## src/rtl/neokeon_pi1_rotl_stream.sv

```systemverilog
// Word-serial Neokeon Pi1 stage: rotates each of the four state words left by
// its per-word amount and presents it through a one-deep valid/ready register.
module neokeon_pi1_rotl_stream #(
  parameter int ROT_W0 = 0,
  parameter int ROT_W1 = 1,
  parameter int ROT_W2 = 5,
  parameter int ROT_W3 = 2
) (
  input  logic        inClk,
  input  logic        inRst,
  input  logic        inValid,
  output logic        outReadyUp,
  input  logic [31:0] inDataWord,
  input  logic        inAbort,
  output logic        outValid,
  input  logic        inReady,
  output logic [31:0] outputData,
  output logic [1:0]  outWordIdx,
  output logic        outLast,
  output logic [7:0]  outFrameCnt
);

  localparam logic [4:0] AMT0 = 5'(ROT_W0 % 32);
  localparam logic [4:0] AMT1 = 5'(ROT_W1 % 32);
  localparam logic [4:0] AMT2 = 5'(ROT_W2 % 32);
  localparam logic [4:0] AMT3 = 5'(ROT_W3 % 32);

  logic [1:0]  wrIdx;
  logic [4:0]  rotAmt;
  logic [63:0] rotDouble;
  logic [31:0] rotWord;
  logic        accept;
  logic        outHandshake;

  always_comb begin
    rotAmt = AMT0;
    case (wrIdx)
      2'd0:    rotAmt = AMT0;
      2'd1:    rotAmt = AMT1;
      2'd2:    rotAmt = AMT2;
      default: rotAmt = AMT3;
    endcase
  end

  // Shifting the doubled word left and keeping the top half yields a rotate-left,
  // and an amount of zero passes the word through unchanged.
  assign rotDouble = {inDataWord, inDataWord} << rotAmt;
  assign rotWord   = rotDouble[63:32];

  assign outReadyUp   = !outValid || inReady;
  assign accept       = inValid && outReadyUp;
  assign outHandshake = outValid && inReady;
  assign outLast      = outValid && (outWordIdx == 2'd3);

  // Abort drops both the partial input frame and any word still waiting downstream.
  always_ff @(posedge inClk) begin
    if (inRst) begin
      wrIdx       <= 2'd0;
      outValid    <= 1'b0;
      outputData  <= 32'd0;
      outWordIdx  <= 2'd0;
      outFrameCnt <= 8'd0;
    end else if (inAbort) begin
      wrIdx    <= 2'd0;
      outValid <= 1'b0;
    end else begin
      if (outHandshake && (outWordIdx == 2'd3)) begin
        outFrameCnt <= outFrameCnt + 8'd1;
      end
      if (accept) begin
        outputData <= rotWord;
        outWordIdx <= wrIdx;
        outValid   <= 1'b1;
        wrIdx      <= wrIdx + 2'd1;
      end else if (outHandshake) begin
        outValid <= 1'b0;
      end
    end
  end

endmodule

```

## config.mk

```make
export PLATFORM = ihp-sg13g2
export DESIGN_NAME = neokeon_pi1_rotl_stream
export DESIGN_NICKNAME = d
export VERILOG_FILES = /design/src/rtl/neokeon_pi1_rotl_stream.sv
export SDC_FILE = /design/constraint.sdc
export NUM_CORES = 1
export LEC_CHECK = 0
export BUFFER_PORTS_ARGS = -buffer_cell sg13g2_buf_2
export CAP_MARGIN = 10
export CORE_ASPECT_RATIO = 0.5
export CORE_MARGIN = 22
export CORE_UTILIZATION = 55
export DETAILED_ROUTE_END_ITERATION = 16
export GPL_TIMING_DRIVEN = 0
export PLACE_DENSITY = 0.83
export SLEW_MARGIN = 25
export SYNTH_ARGS = -nofsm -noshare
export SYNTH_HDL_FRONTEND = slang
export SYNTH_SLANG_ARGS = --single-unit
```

## constraint.sdc

```tcl
create_clock -name inClk -period 1.1 [get_ports inClk]
set_input_delay 0.055 -clock inClk [delete_from_list [all_inputs] [get_ports inClk]]
set_output_delay 0.055 -clock inClk [all_outputs]
set_load 0.01 [all_outputs]
```

==> metrics.md, run 1 <==
| Metric | Value |
|---|---|
| Tapcell Cnt | 0 |
| Fmax | 956 MHz |
| GRT Util Overall | 0.0741 |
| Crit path required time | 1.21 ns |
| Mapped Cells | 249 |
| Fin Hold WS | 0.0546 ns |
| Initial antenna violation count | 0 |
| 1st-iter DRT viols | 153 |
| Worst-Skew Late Latency | 0.23 ns |
| CTS H-tree lvls | 3 |
| Ys Warns | 1 |
| Final Hold Vio Count | 0 |
| Inserted Clock Buffers | 9 |
| RePlAce Congestion | 0.549 |
| Final setup violation count | 0 |
| DR pass1 iterations | 4 |
| Final cell count without fillers | 407 |
| Startpoint types | register |
| Layout net count | 443 |
| CP endpoint | outputData[28]$_SDFFE_PP0P_ |
| Multi-input logic area | 2720 sq um |
| CP startpoint | wrIdx[1]$_SDFFE_PP0P_ |
| Rows | 18 |
| Slowest cell on the critical path | mux4_1 |
| Initial cell density of the core | 0.561 |
| Reg2Reg Setup Slack | 0.05 ns |
| Core area | 9370 sq um |
| Synth area leader | dfrbpq_1 |
| Overall Power | 3.57 mW |
| Status | finished clean |
| Slew Limit Fails | 0 |
| Synthesized area | 5250 sq um |
| Reg2reg start | wrIdx[1]$_SDFFE_PP0P_ |
| Crit Path Category | reg2reg |
| Top Ports | 82 |
| Clk_skew | 0.00833 ns |
| # clock sinks | 45 |
| Max-cap viol count | 0 |
| Pin count of the biggest net entering global routing | 9 |
| Final setup margin | 0.0541 ns |
| Hpwl dp | 9150 um |
| Min-Delay Path Class | in2reg |
| Cell area after layout | 6730 sq um |
| Root Buffer | buf_4 |
| Syn Area/Cell | 21.1 sq um |
| Port Buffers | 80 |
| Gr ovfl total | 0 |
| Synth cell count leaders | nor2_1, dfrbpq_1, mux4_1 |
| Share of the synthesized area in the top cell type | 0.420 |
| Top post-synthesis cells by area | dfrbpq_1, mux4_1, nor2_1 |
| Max incr delay on CP | 0.26 ns |
| CP cell instances | buf_4, buf_8, buf_4, mux4_1, nor2_2, nor3_2 |
| Pre-CTS setup slack | -0.212 ns |
| Worst VDD drop | 12.7 mV |
| Worst slew margin | 0.897 |
| First-pass GRT wire length | 17,200 um |
| Number of nets with antenna violations after routing | 0 |
| # diodes | 0 |
| Die Width | 182 um |
| Placed cell count | 389 |
| Power Density | 530 nW/um^2 |
| Netlist cell types | 23 |
| Tmin final | 1.05 ns |
| #FFs+latches synth | 45 |
| Fraction of layout cells with a size suffix above 1 | 0.398 |
| Die Area | 20,600 sq um |
| Routed vias | 2,354 |
| Filler cells | 421 |
| Vias in the first global route | 2,535 |
| Most frequent CP cell | buf_4 |
| Tcrit/Tclk final | 0.951 |
| WL final | 11,200 um |
| CTS tree | built |
| Max-fanout violation count | 0 |
| Hold_buf cts | 0 |
| DRC violations left | 0 |
| Reg area | 2210 sq um |
| Drt via density | 5.78 |
| Arr. time, crit path | 1.15 ns |
| Reg-to-reg endpoint | outputData[28]$_SDFFE_PP0P_ |
| Total leakage power | 211 nW |
| Placed cell areas | 6420 sq um |
| R2R depth | 6 |
| Sequential share of the synthesized area | 0.420 |
| Most frequent cell after synthesis | nor2_1 |
| Critical Path Sink Type | register |
| Die Y | 113 um |
| Area grow syn2layout | 28.1% |
| Synth Flop Type | dfrbpq_1 |
| CP Max Fanout | 8 |
| CTS Buffer Depth | 2 |
| WL/cell | 27.5 um |
| Worst-Margin Slew | 0.259 ns |
| Worst-path clk slew | 0.04 ns |
worst max-delay path: cells and delay by family (launching register included):
| kind | cells | cell delay, ns |
|---|---|---|
| flops | 1 | 0.18 |
| simple gates | 2 | 0.11 |
| mux | 1 | 0.26 |
| buf+inv | 3 | 0.38 |
where the power goes:
group          switching (mW)  internal, mW
registers              0.0245          2.31
clock network           0.365         0.309
logic                   0.271         0.292
total                   0.661          2.91
state kept, by name, indices dropped and copies added (netlist names):
signal,cells
outputData,32
wrIdx,2
outValid,1
outWordIdx,2
outFrameCnt,8
how the worst min path moves through the flow:
stage             from                     to  depth (start not counted)
2_1_floorplan  inReady             outReadyUp                          2
3_3_place_gp   inValid  outValid$_SDFFE_PP0P_                          3
3_5_place_dp   inValid  outValid$_SDFFE_PP0P_                          3
4_1_cts        inValid  outValid$_SDFFE_PP0P_                          3
5_1_grt        inValid  outValid$_SDFFE_PP0P_                          3
6_report       inValid  outValid$_SDFFE_PP0P_                          3
metal layers:
metal / track usage / vias up / wire, um
Metal1: - / 1226 / -
Metal2: 0.191 / 1079 / 6160
Metal3: 0.116 / 49 / 4860
Metal4: 0.000914 / 0 / 188
Metal5: 0 / - / 0
what timing repair did:
| item | in CTS | in global routing |
|---|---|---|
| setup buffers | 3 | 3 |
| gates resized for setup | 17 | 13 |
| setup endpoints to repair | 32 | 30 |
| pin swaps | 1 | 1 |
through the flow:
| step | utilization | TNS (ns) |
|---|---|---|
| final | 0.718 | 0 |
| after global routing | 0.718 | -0.00604 |
| after CTS | 0.710 | -0.0146 |
| after detailed placement | 0.684 | -4.05 |
| after global placement | 0.672 | 0 |
| after floorplan | - | 0 |
area by class of cell:
type	instances	area share
plain buffers	21	0.0488
tie cells	45	0.0485
flip-flops and latches	45	0.328
clock inverters	3	0.00243
multi-input cells	177	0.404
inverters	5	0.00431
clock buffers	9	0.0194
repair buffers	102	0.145
layout by cell type, fill, tap and decap left out, types with 9 or more instances in the layout:
cell type	count
nor2_1	67
nor2_2	10
mux4_1	32
dfrbpq_1	44
tiehi	45
xnor2_1	9
buf_1	14
buf_4	16
nor3_2	31
buf_8	12
buf_2	90
logic make-up after synthesis:
| logic type | share of synthesized area |
|---|---|
| other cells | 0.00138 |
| simple gates | 0.246 |
| compound gates | 0.00518 |
| mux | 0.232 |
| buf+inv | 0.0680 |
| flops | 0.420 |
| xor+xnor | 0.0276 |
Note: power is estimated with default switching activity, not from simulation.
==> inputs of run 2 (changes only) <==
Settings changed: CORE_MARGIN 22 to 24.
==> metrics.md, run 2 (same netlist as run 1, synthesis figures left out) <==
| Metric | Value |
|---|---|
| Status | finished clean |
| Area grow syn2layout | 28.0% (about the same) |
| Reg with most FFs | outputData |
| Top flop regs | outputData x32, outFrameCnt x8 |
| Routed vias | 2,430 (+3.2%) |
| Rows | 17 (-1) |
| Fmax | 963 MHz (+0.69%) |
| Top Ports | 82 (unchanged) |
| Max-cap viol count | 0 (unchanged) |
| RePlAce Congestion | 0.532 (-3.2%) |
| WL Metal4 | 460 um (+140%) |
| Final Hold Vio Count | 0 (unchanged) |
| Drt via density | 5.99 (+3.5%) |
| Final setup margin | 0.0612 ns (+0.00716 ns) |
| Worst VDD drop | 4.05 mV (-68%) |
| Slew Limit Fails | 0 (unchanged) |
| CTS Buffer Depth | 2 (unchanged) |
| DRC violations left | 0 (unchanged) |
| Tcrit/Tclk final | 0.944 (-0.00651) |
| Crit path required time | 1.22 ns (about the same) |
| Reg area | 2210 sq um (unchanged) |
| Max reg flops | 32 (unchanged) |
| Hold_buf cts | 0 (unchanged) |
| First-pass GRT wire length | 18,000 um (+4.9%) |
| # diodes | 0 (unchanged) |
| Startpoint types | register |
| Critical Path Sink Type | register |
| Routed length on Metal3 | 5150 um (+6.0%) |
| Hpwl dp | 9600 um (+4.9%) |
| Total leakage power | 182 nW (-14%) |
| Worst-Skew Late Latency | 0.24 ns (about the same) |
| Final cell count without fillers | 406 (-0.25%) |
| Final core occ | 0.760 (+0.0416) |
| Clk_skew | 0.00459 ns (-0.00374 ns) |
| Worst-path clk slew | 0.05 ns (about the same) |
| Layout net count | 442 (-0.23%) |
| Initial antenna violation count | 0 (unchanged) |
| Tmin final | 1.04 ns (-0.00716 ns) |
| RSZ-0062 raised after global routing | false |
| 1st-iter DRT viols | 147 (-3.9%) |
| Pin count of the biggest net entering global routing | 9 (unchanged) |
| Port Buffers | 80 (unchanged) |
| Core area | 8850 sq um (-5.6%) |
| Inserted Clock Buffers | 9 (unchanged) |
| # clock sinks | 45 (unchanged) |
| GRT Util Overall | 0.0732 (-0.000840) |
| Commonest non-fill, non-tap cell in the layout | buf_2 |
| CP Max Fanout | 8 (unchanged) |
| Max-fanout violation count | 0 (unchanged) |
| Power Density | 533 nW/um^2 (+0.58%) |
| Tapcell Cnt | 0 (unchanged) |
| Worst slew margin | 0.899 (+0.00191) |
| Filler cells | 366 (-13%) |
| Setup TNS Final | 0 ns (unchanged) |
| Most frequent cells in the layout | buf_2, nor2_1, tiehi, dfrbpq_1, mux4_1 |
| WL final | 11,800 um (+5.7%) |
| WL/cell | 29.2 um (+5.9%) |
| Initial cell density of the core | 0.594 (+0.0330) |
| Crit Path Category | reg2reg |
| CTS H-tree lvls | 3 (unchanged) |
| Gr ovfl total | 0 (unchanged) |
| Multi-input logic area | 2700 sq um (-0.80%) |
| Pre-CTS setup slack | -0.205 ns (+0.00703 ns) |
| Final setup violation count | 0 (unchanged) |
| Fin Hold WS | 0.0577 ns (+0.00310 ns) |
| DR pass1 iterations | 4 (unchanged) |
| Min-Delay Path Class | in2reg |
| Arr. time, crit path | 1.16 ns (about the same) |
| Vias in the first global route | 2,539 (+0.16%) |
| Number of nets with antenna violations after routing | 0 (unchanged) |
| Placed cell count | 389 (unchanged) |
| Root Buffer | buf_4 |
| Metal2 WL | 6230 um (+1.2%) |
| CTS tree | built |
| Worst-Margin Slew | 0.254 ns (-0.00479 ns) |
| Die Width | 186 um (+2.2%) |
| Die Y | 117 um (+3.5%) |
| Die Area | 21,800 sq um (+5.8%) |
| Fraction of layout cells with a size suffix above 1 | 0.379 (-0.0187) |
[run 2: changes by cell type in the layout (fill, tap and decap cells not counted)]
cell | previous run | this run
nor2_1 | 67 | 73
buf_1 | 14 | 15
buf_4 | 16 | 13
buf_2 | 90 | 88
nor2_2 | 10 | 4
buf_8 | 12 | 15
[run 2: final cells by class]
class | instances | area share
repair buffers | 101 | 0.147
clock buffers | 9 | 0.0194
inverters | 5 | 0.00431
flip-flops and latches | 45 | 0.328
multi-input cells | 177 | 0.401
clock inverters | 3 | 0.00243
plain buffers | 21 | 0.0488
tie cells | 45 | 0.0485
[run 2: per-layer routing]
metal / GRT usage / up-vias / share of wire
Metal5: 0 / - / 0
Metal4: 0 / 0 / 0.039
Metal3: 0.118 / 75 / 0.43
Metal2: 0.181 / 1136 / 0.53
Metal1: - / 1219 / -
[run 2: timing repair]
| item | in CTS | in global routing |
|---|---|---|
| endpoints found under the setup margin | 32 | 28 |
| resized for setup | 15 | 11 |
| setup buffers | 3 | 2 |
| pin swaps | 1 | 0 |
[run 2: path summary, 6_finish.rpt]
path	cells after the start	startpoint	end	slack [ns]
setup / recovery	6	wrIdx[1]$_SDFFE_PP0P_	outputData[18]$_SDFFE_PP0P_	0.06
hold / removal	3	inValid	outValid$_SDFFE_PP0P_	0.06
setup reg to reg	6	wrIdx[1]$_SDFFE_PP0P_	outputData[18]$_SDFFE_PP0P_	0.06
hold reg to reg	2	outputData[1]$_SDFFE_PP0P_	outputData[1]$_SDFFE_PP0P_	0.32
[run 2: through the flow]
stage               cell area (sq um)  power (mW)
floorplan                        5570        2.69
global placement                 6300        2.86
detailed placement               6420        2.90
CTS                              6650        3.59
global route                     6730        3.73
finish                           6730        3.59
[run 2: where the power goes]
group	internal (mW)	total [mW]	switching, mW
Clock	0.309	0.686	0.377
Combinational	0.293	0.568	0.275
Sequential	2.31	2.33	0.0265
Total	2.91	3.59	0.678
[run 2: critical path, stage by stage, from the launching register on]
cell      delay [ns]
dfrbpq_1        0.18
buf_4           0.14
buf_2           0.12
buf_2           0.15
mux4_1          0.16
nor2_1          0.10
nor3_2          0.06
==> inputs of run 3 (changes only) <==
Settings changed: REMOVE_ABC_BUFFERS set to 1.
==> metrics.md, run 3 (same netlist as run 1, synthesis figures left out) <==
| Metric | Value |
|---|---|
| Final Hold Vio Count | 0 (unchanged) |
| Worst slew margin | 0.892 (-0.00682) |
| Final setup violation count | 0 (unchanged) |
| Pre-CTS setup slack | -0.391 ns (-0.186 ns) |
| Fraction of layout cells with a size suffix above 1 | 0.370 (-0.00958) |
| Hpwl dp | 9760 um (+1.7%) |
| DRC violations left | 0 (unchanged) |
| Reg2Reg Setup Slack | 0.003 ns (-0.06 ns) |
| Routed vias | 2,339 (-3.7%) |
| WL Metal4 | 431 um (-6.3%) |
| Final setup margin | 0.00286 ns (-0.0584 ns) |
| Tcrit/Tclk final | 0.997 (+0.0531) |
| Die Width | 186 um (unchanged) |
| CTS H-tree lvls | 3 (unchanged) |
| Layout net count | 439 (-0.68%) |
| Worst-path clk slew | 0.04 ns (about the same) |
| Gr ovfl total | 0 (unchanged) |
| Setup TNS Final | 0 ns (unchanged) |
| Slew Limit Fails | 0 (unchanged) |
| Clk_skew | 0.00766 ns (+0.00306 ns) |
| Die Area | 21,800 sq um (unchanged) |
| DR pass1 iterations | 4 (unchanged) |
| Slowest cell on the critical path | dfrbpq_1 |
| WL final | 12,000 um (+0.88%) |
| Max-cap viol count | 0 (unchanged) |
| Routed length on Metal3 | 4770 um (-7.5%) |
| R2R depth | 5 (-1) |
| GRT Util Overall | 0.0743 (+0.00104) |
| Rows | 17 (unchanged) |
| Reg area | 2210 sq um (unchanged) |
| Max reg flops | 32 (unchanged) |
| Total leakage power | 184 nW (+1.2%) |
| Fmax | 911 MHz (-5.3%) |
| Power Density | 543 nW/um^2 (+2.0%) |
| RePlAce Congestion | 0.525 (-1.3%) |
| Pin count of the biggest net entering global routing | 9 (unchanged) |
| Filler cells | 394 (+7.7%) |
| Area grow syn2layout | 24.2% |
| Multi-input logic area | 2700 sq um (unchanged) |
| CP Max Fanout | 8 (unchanged) |
| # diodes | 0 (unchanged) |
| Min-Delay Path Class | in2reg |
| Initial antenna violation count | 0 (unchanged) |
| CP endpoint | outputData[8]$_SDFFE_PP0P_ |
| Arr. time, crit path | 1.20 ns (+0.04 ns) |
| Status | finished clean |
| Drt via density | 5.80 (-3.0%) |
| Port Buffers | 81 (+1.3%) |
| Max-fanout violation count | 0 (unchanged) |
| # clock sinks | 45 (unchanged) |
| Metal2 WL | 6750 um (+8.3%) |
| RSZ-0062 raised after global routing | true |
| Inserted Clock Buffers | 9 (unchanged) |
| Tmin final | 1.10 ns (+0.0584 ns) |
| CTS tree | built |
| Fin Hold WS | 0.0717 ns (+0.0140 ns) |
| Number of nets with antenna violations after routing | 0 (unchanged) |
| Vias in the first global route | 2,498 (-1.6%) |
| Top flop regs | outputData x32, outFrameCnt x8 |
| Reg-to-reg endpoint | outputData[8]$_SDFFE_PP0P_ |
| Reg with most FFs | outputData |
| Startpoint types | register |
| Cell family with most CP delay | buffers and inverters |
| Tapcell Cnt | 0 (unchanged) |
| Cell area after layout | 6520 sq um (-3.0%) |
| Min-delay src | inValid |
| Initial cell density of the core | 0.594 (unchanged) |
| WL/cell | 29.7 um (+1.6%) |
| 1st-iter DRT viols | 101 (-31%) |
| Most frequent cells in the layout | buf_2, nor2_1, tiehi, dfrbpq_1, mux4_1 |
| Crit Path Category | reg2reg |
| CTS Buffer Depth | 2 (unchanged) |
| Max incr delay on CP | 0.28 ns (+0.10 ns) |
| Commonest non-fill, non-tap cell in the layout | buf_2 |
| Die Y | 117 um (unchanged) |
| Placed cell areas | 6210 sq um (-3.2%) |
| Critical Path Stages | 5 (-1) |
| Reg2reg start | wrIdx[1]$_SDFFE_PP0P_ |
| Core area | 8850 sq um (unchanged) |
| CP startpoint | wrIdx[1]$_SDFFE_PP0P_ |
| Critical Path Sink Type | register |
| Crit path required time | 1.21 ns (about the same) |
| CP cell instances | buf_2, buf_4, mux4_1, nor2_1, nor3_2 |
| Worst-Margin Slew | 0.271 ns (+0.0171 ns) |
| Crit path buf inv count | 2 (-1) |
| Hold_buf cts | 0 (unchanged) |
| First-pass GRT wire length | 18,100 um (+0.60%) |
| Worst VDD drop | 9.19 mV (+130%) |
| Root Buffer | buf_4 |
| Worst-Skew Late Latency | 0.23 ns (about the same) |
| Top Ports | 82 (unchanged) |
## run 3: changes by cell type in the layout (fill, tap and decap cells not counted), sizes merged
cell	before	now
buf	131	128
## run 3: repair_timing
action	in CTS	in global routing
resized for setup	23	11
pin swaps	0	1
setup endpoints to repair	27	36
setup buffers	1	6
## run 3: per-stage QoR
step / utilization / instances / total power, mW
after floorplan: - / 272 / 2.65
after global placement: 0.676 / 353 / 2.84
after detailed placement: 0.702 / 385 / 2.87
after CTS: 0.727 / 397 / 3.56
after global routing: 0.737 / 403 / 3.69
final: 0.737 / 403 / 3.55
## run 3: how the worst min path moves through the flow
stage / end / slack, ns / cells after the start
2_1_floorplan: outWordIdx[0]$_SDFFE_PP0P_ / 0.11 / 1
3_5_place_dp: outValid$_SDFFE_PP0P_ / 0.29 / 3
4_1_cts: outValid$_SDFFE_PP0P_ / 0.05 / 3
5_1_grt: outValid$_SDFFE_PP0P_ / 0.06 / 3
3_3_place_gp: outValid$_SDFFE_PP0P_ / 0.28 / 3
6_report: outValid$_SDFFE_PP0P_ / 0.07 / 3
## run 3: layout make-up
class                      count  share of cell area
multi-input combinational    177               0.414
sequential                    45               0.338
timing repair buffer         119               0.171
tie                           45              0.0501
clock buffer                   9              0.0200
inverter                       5             0.00445
clock inverter                 3             0.00250
## run 3: routing by layer
layer,GRT usage,up-vias,share of wire
Metal4,0,0,0.036
Metal5,0,-,0
Metal3,0.109,54,0.40
Metal1,-,1216,-
Metal2,0.198,1069,0.57
## run 3: tightest hold or removal path: stages
cell,delay (ns)
buf_2,0.07
inv_1,0.07
a21oi_1,0.07
## run 3: power breakdown
part | switching, mW | internal [mW]
combinational | 0.269 | 0.261
clock | 0.375 | 0.309
sequential | 0.0274 | 2.31
total | 0.671 | 2.88
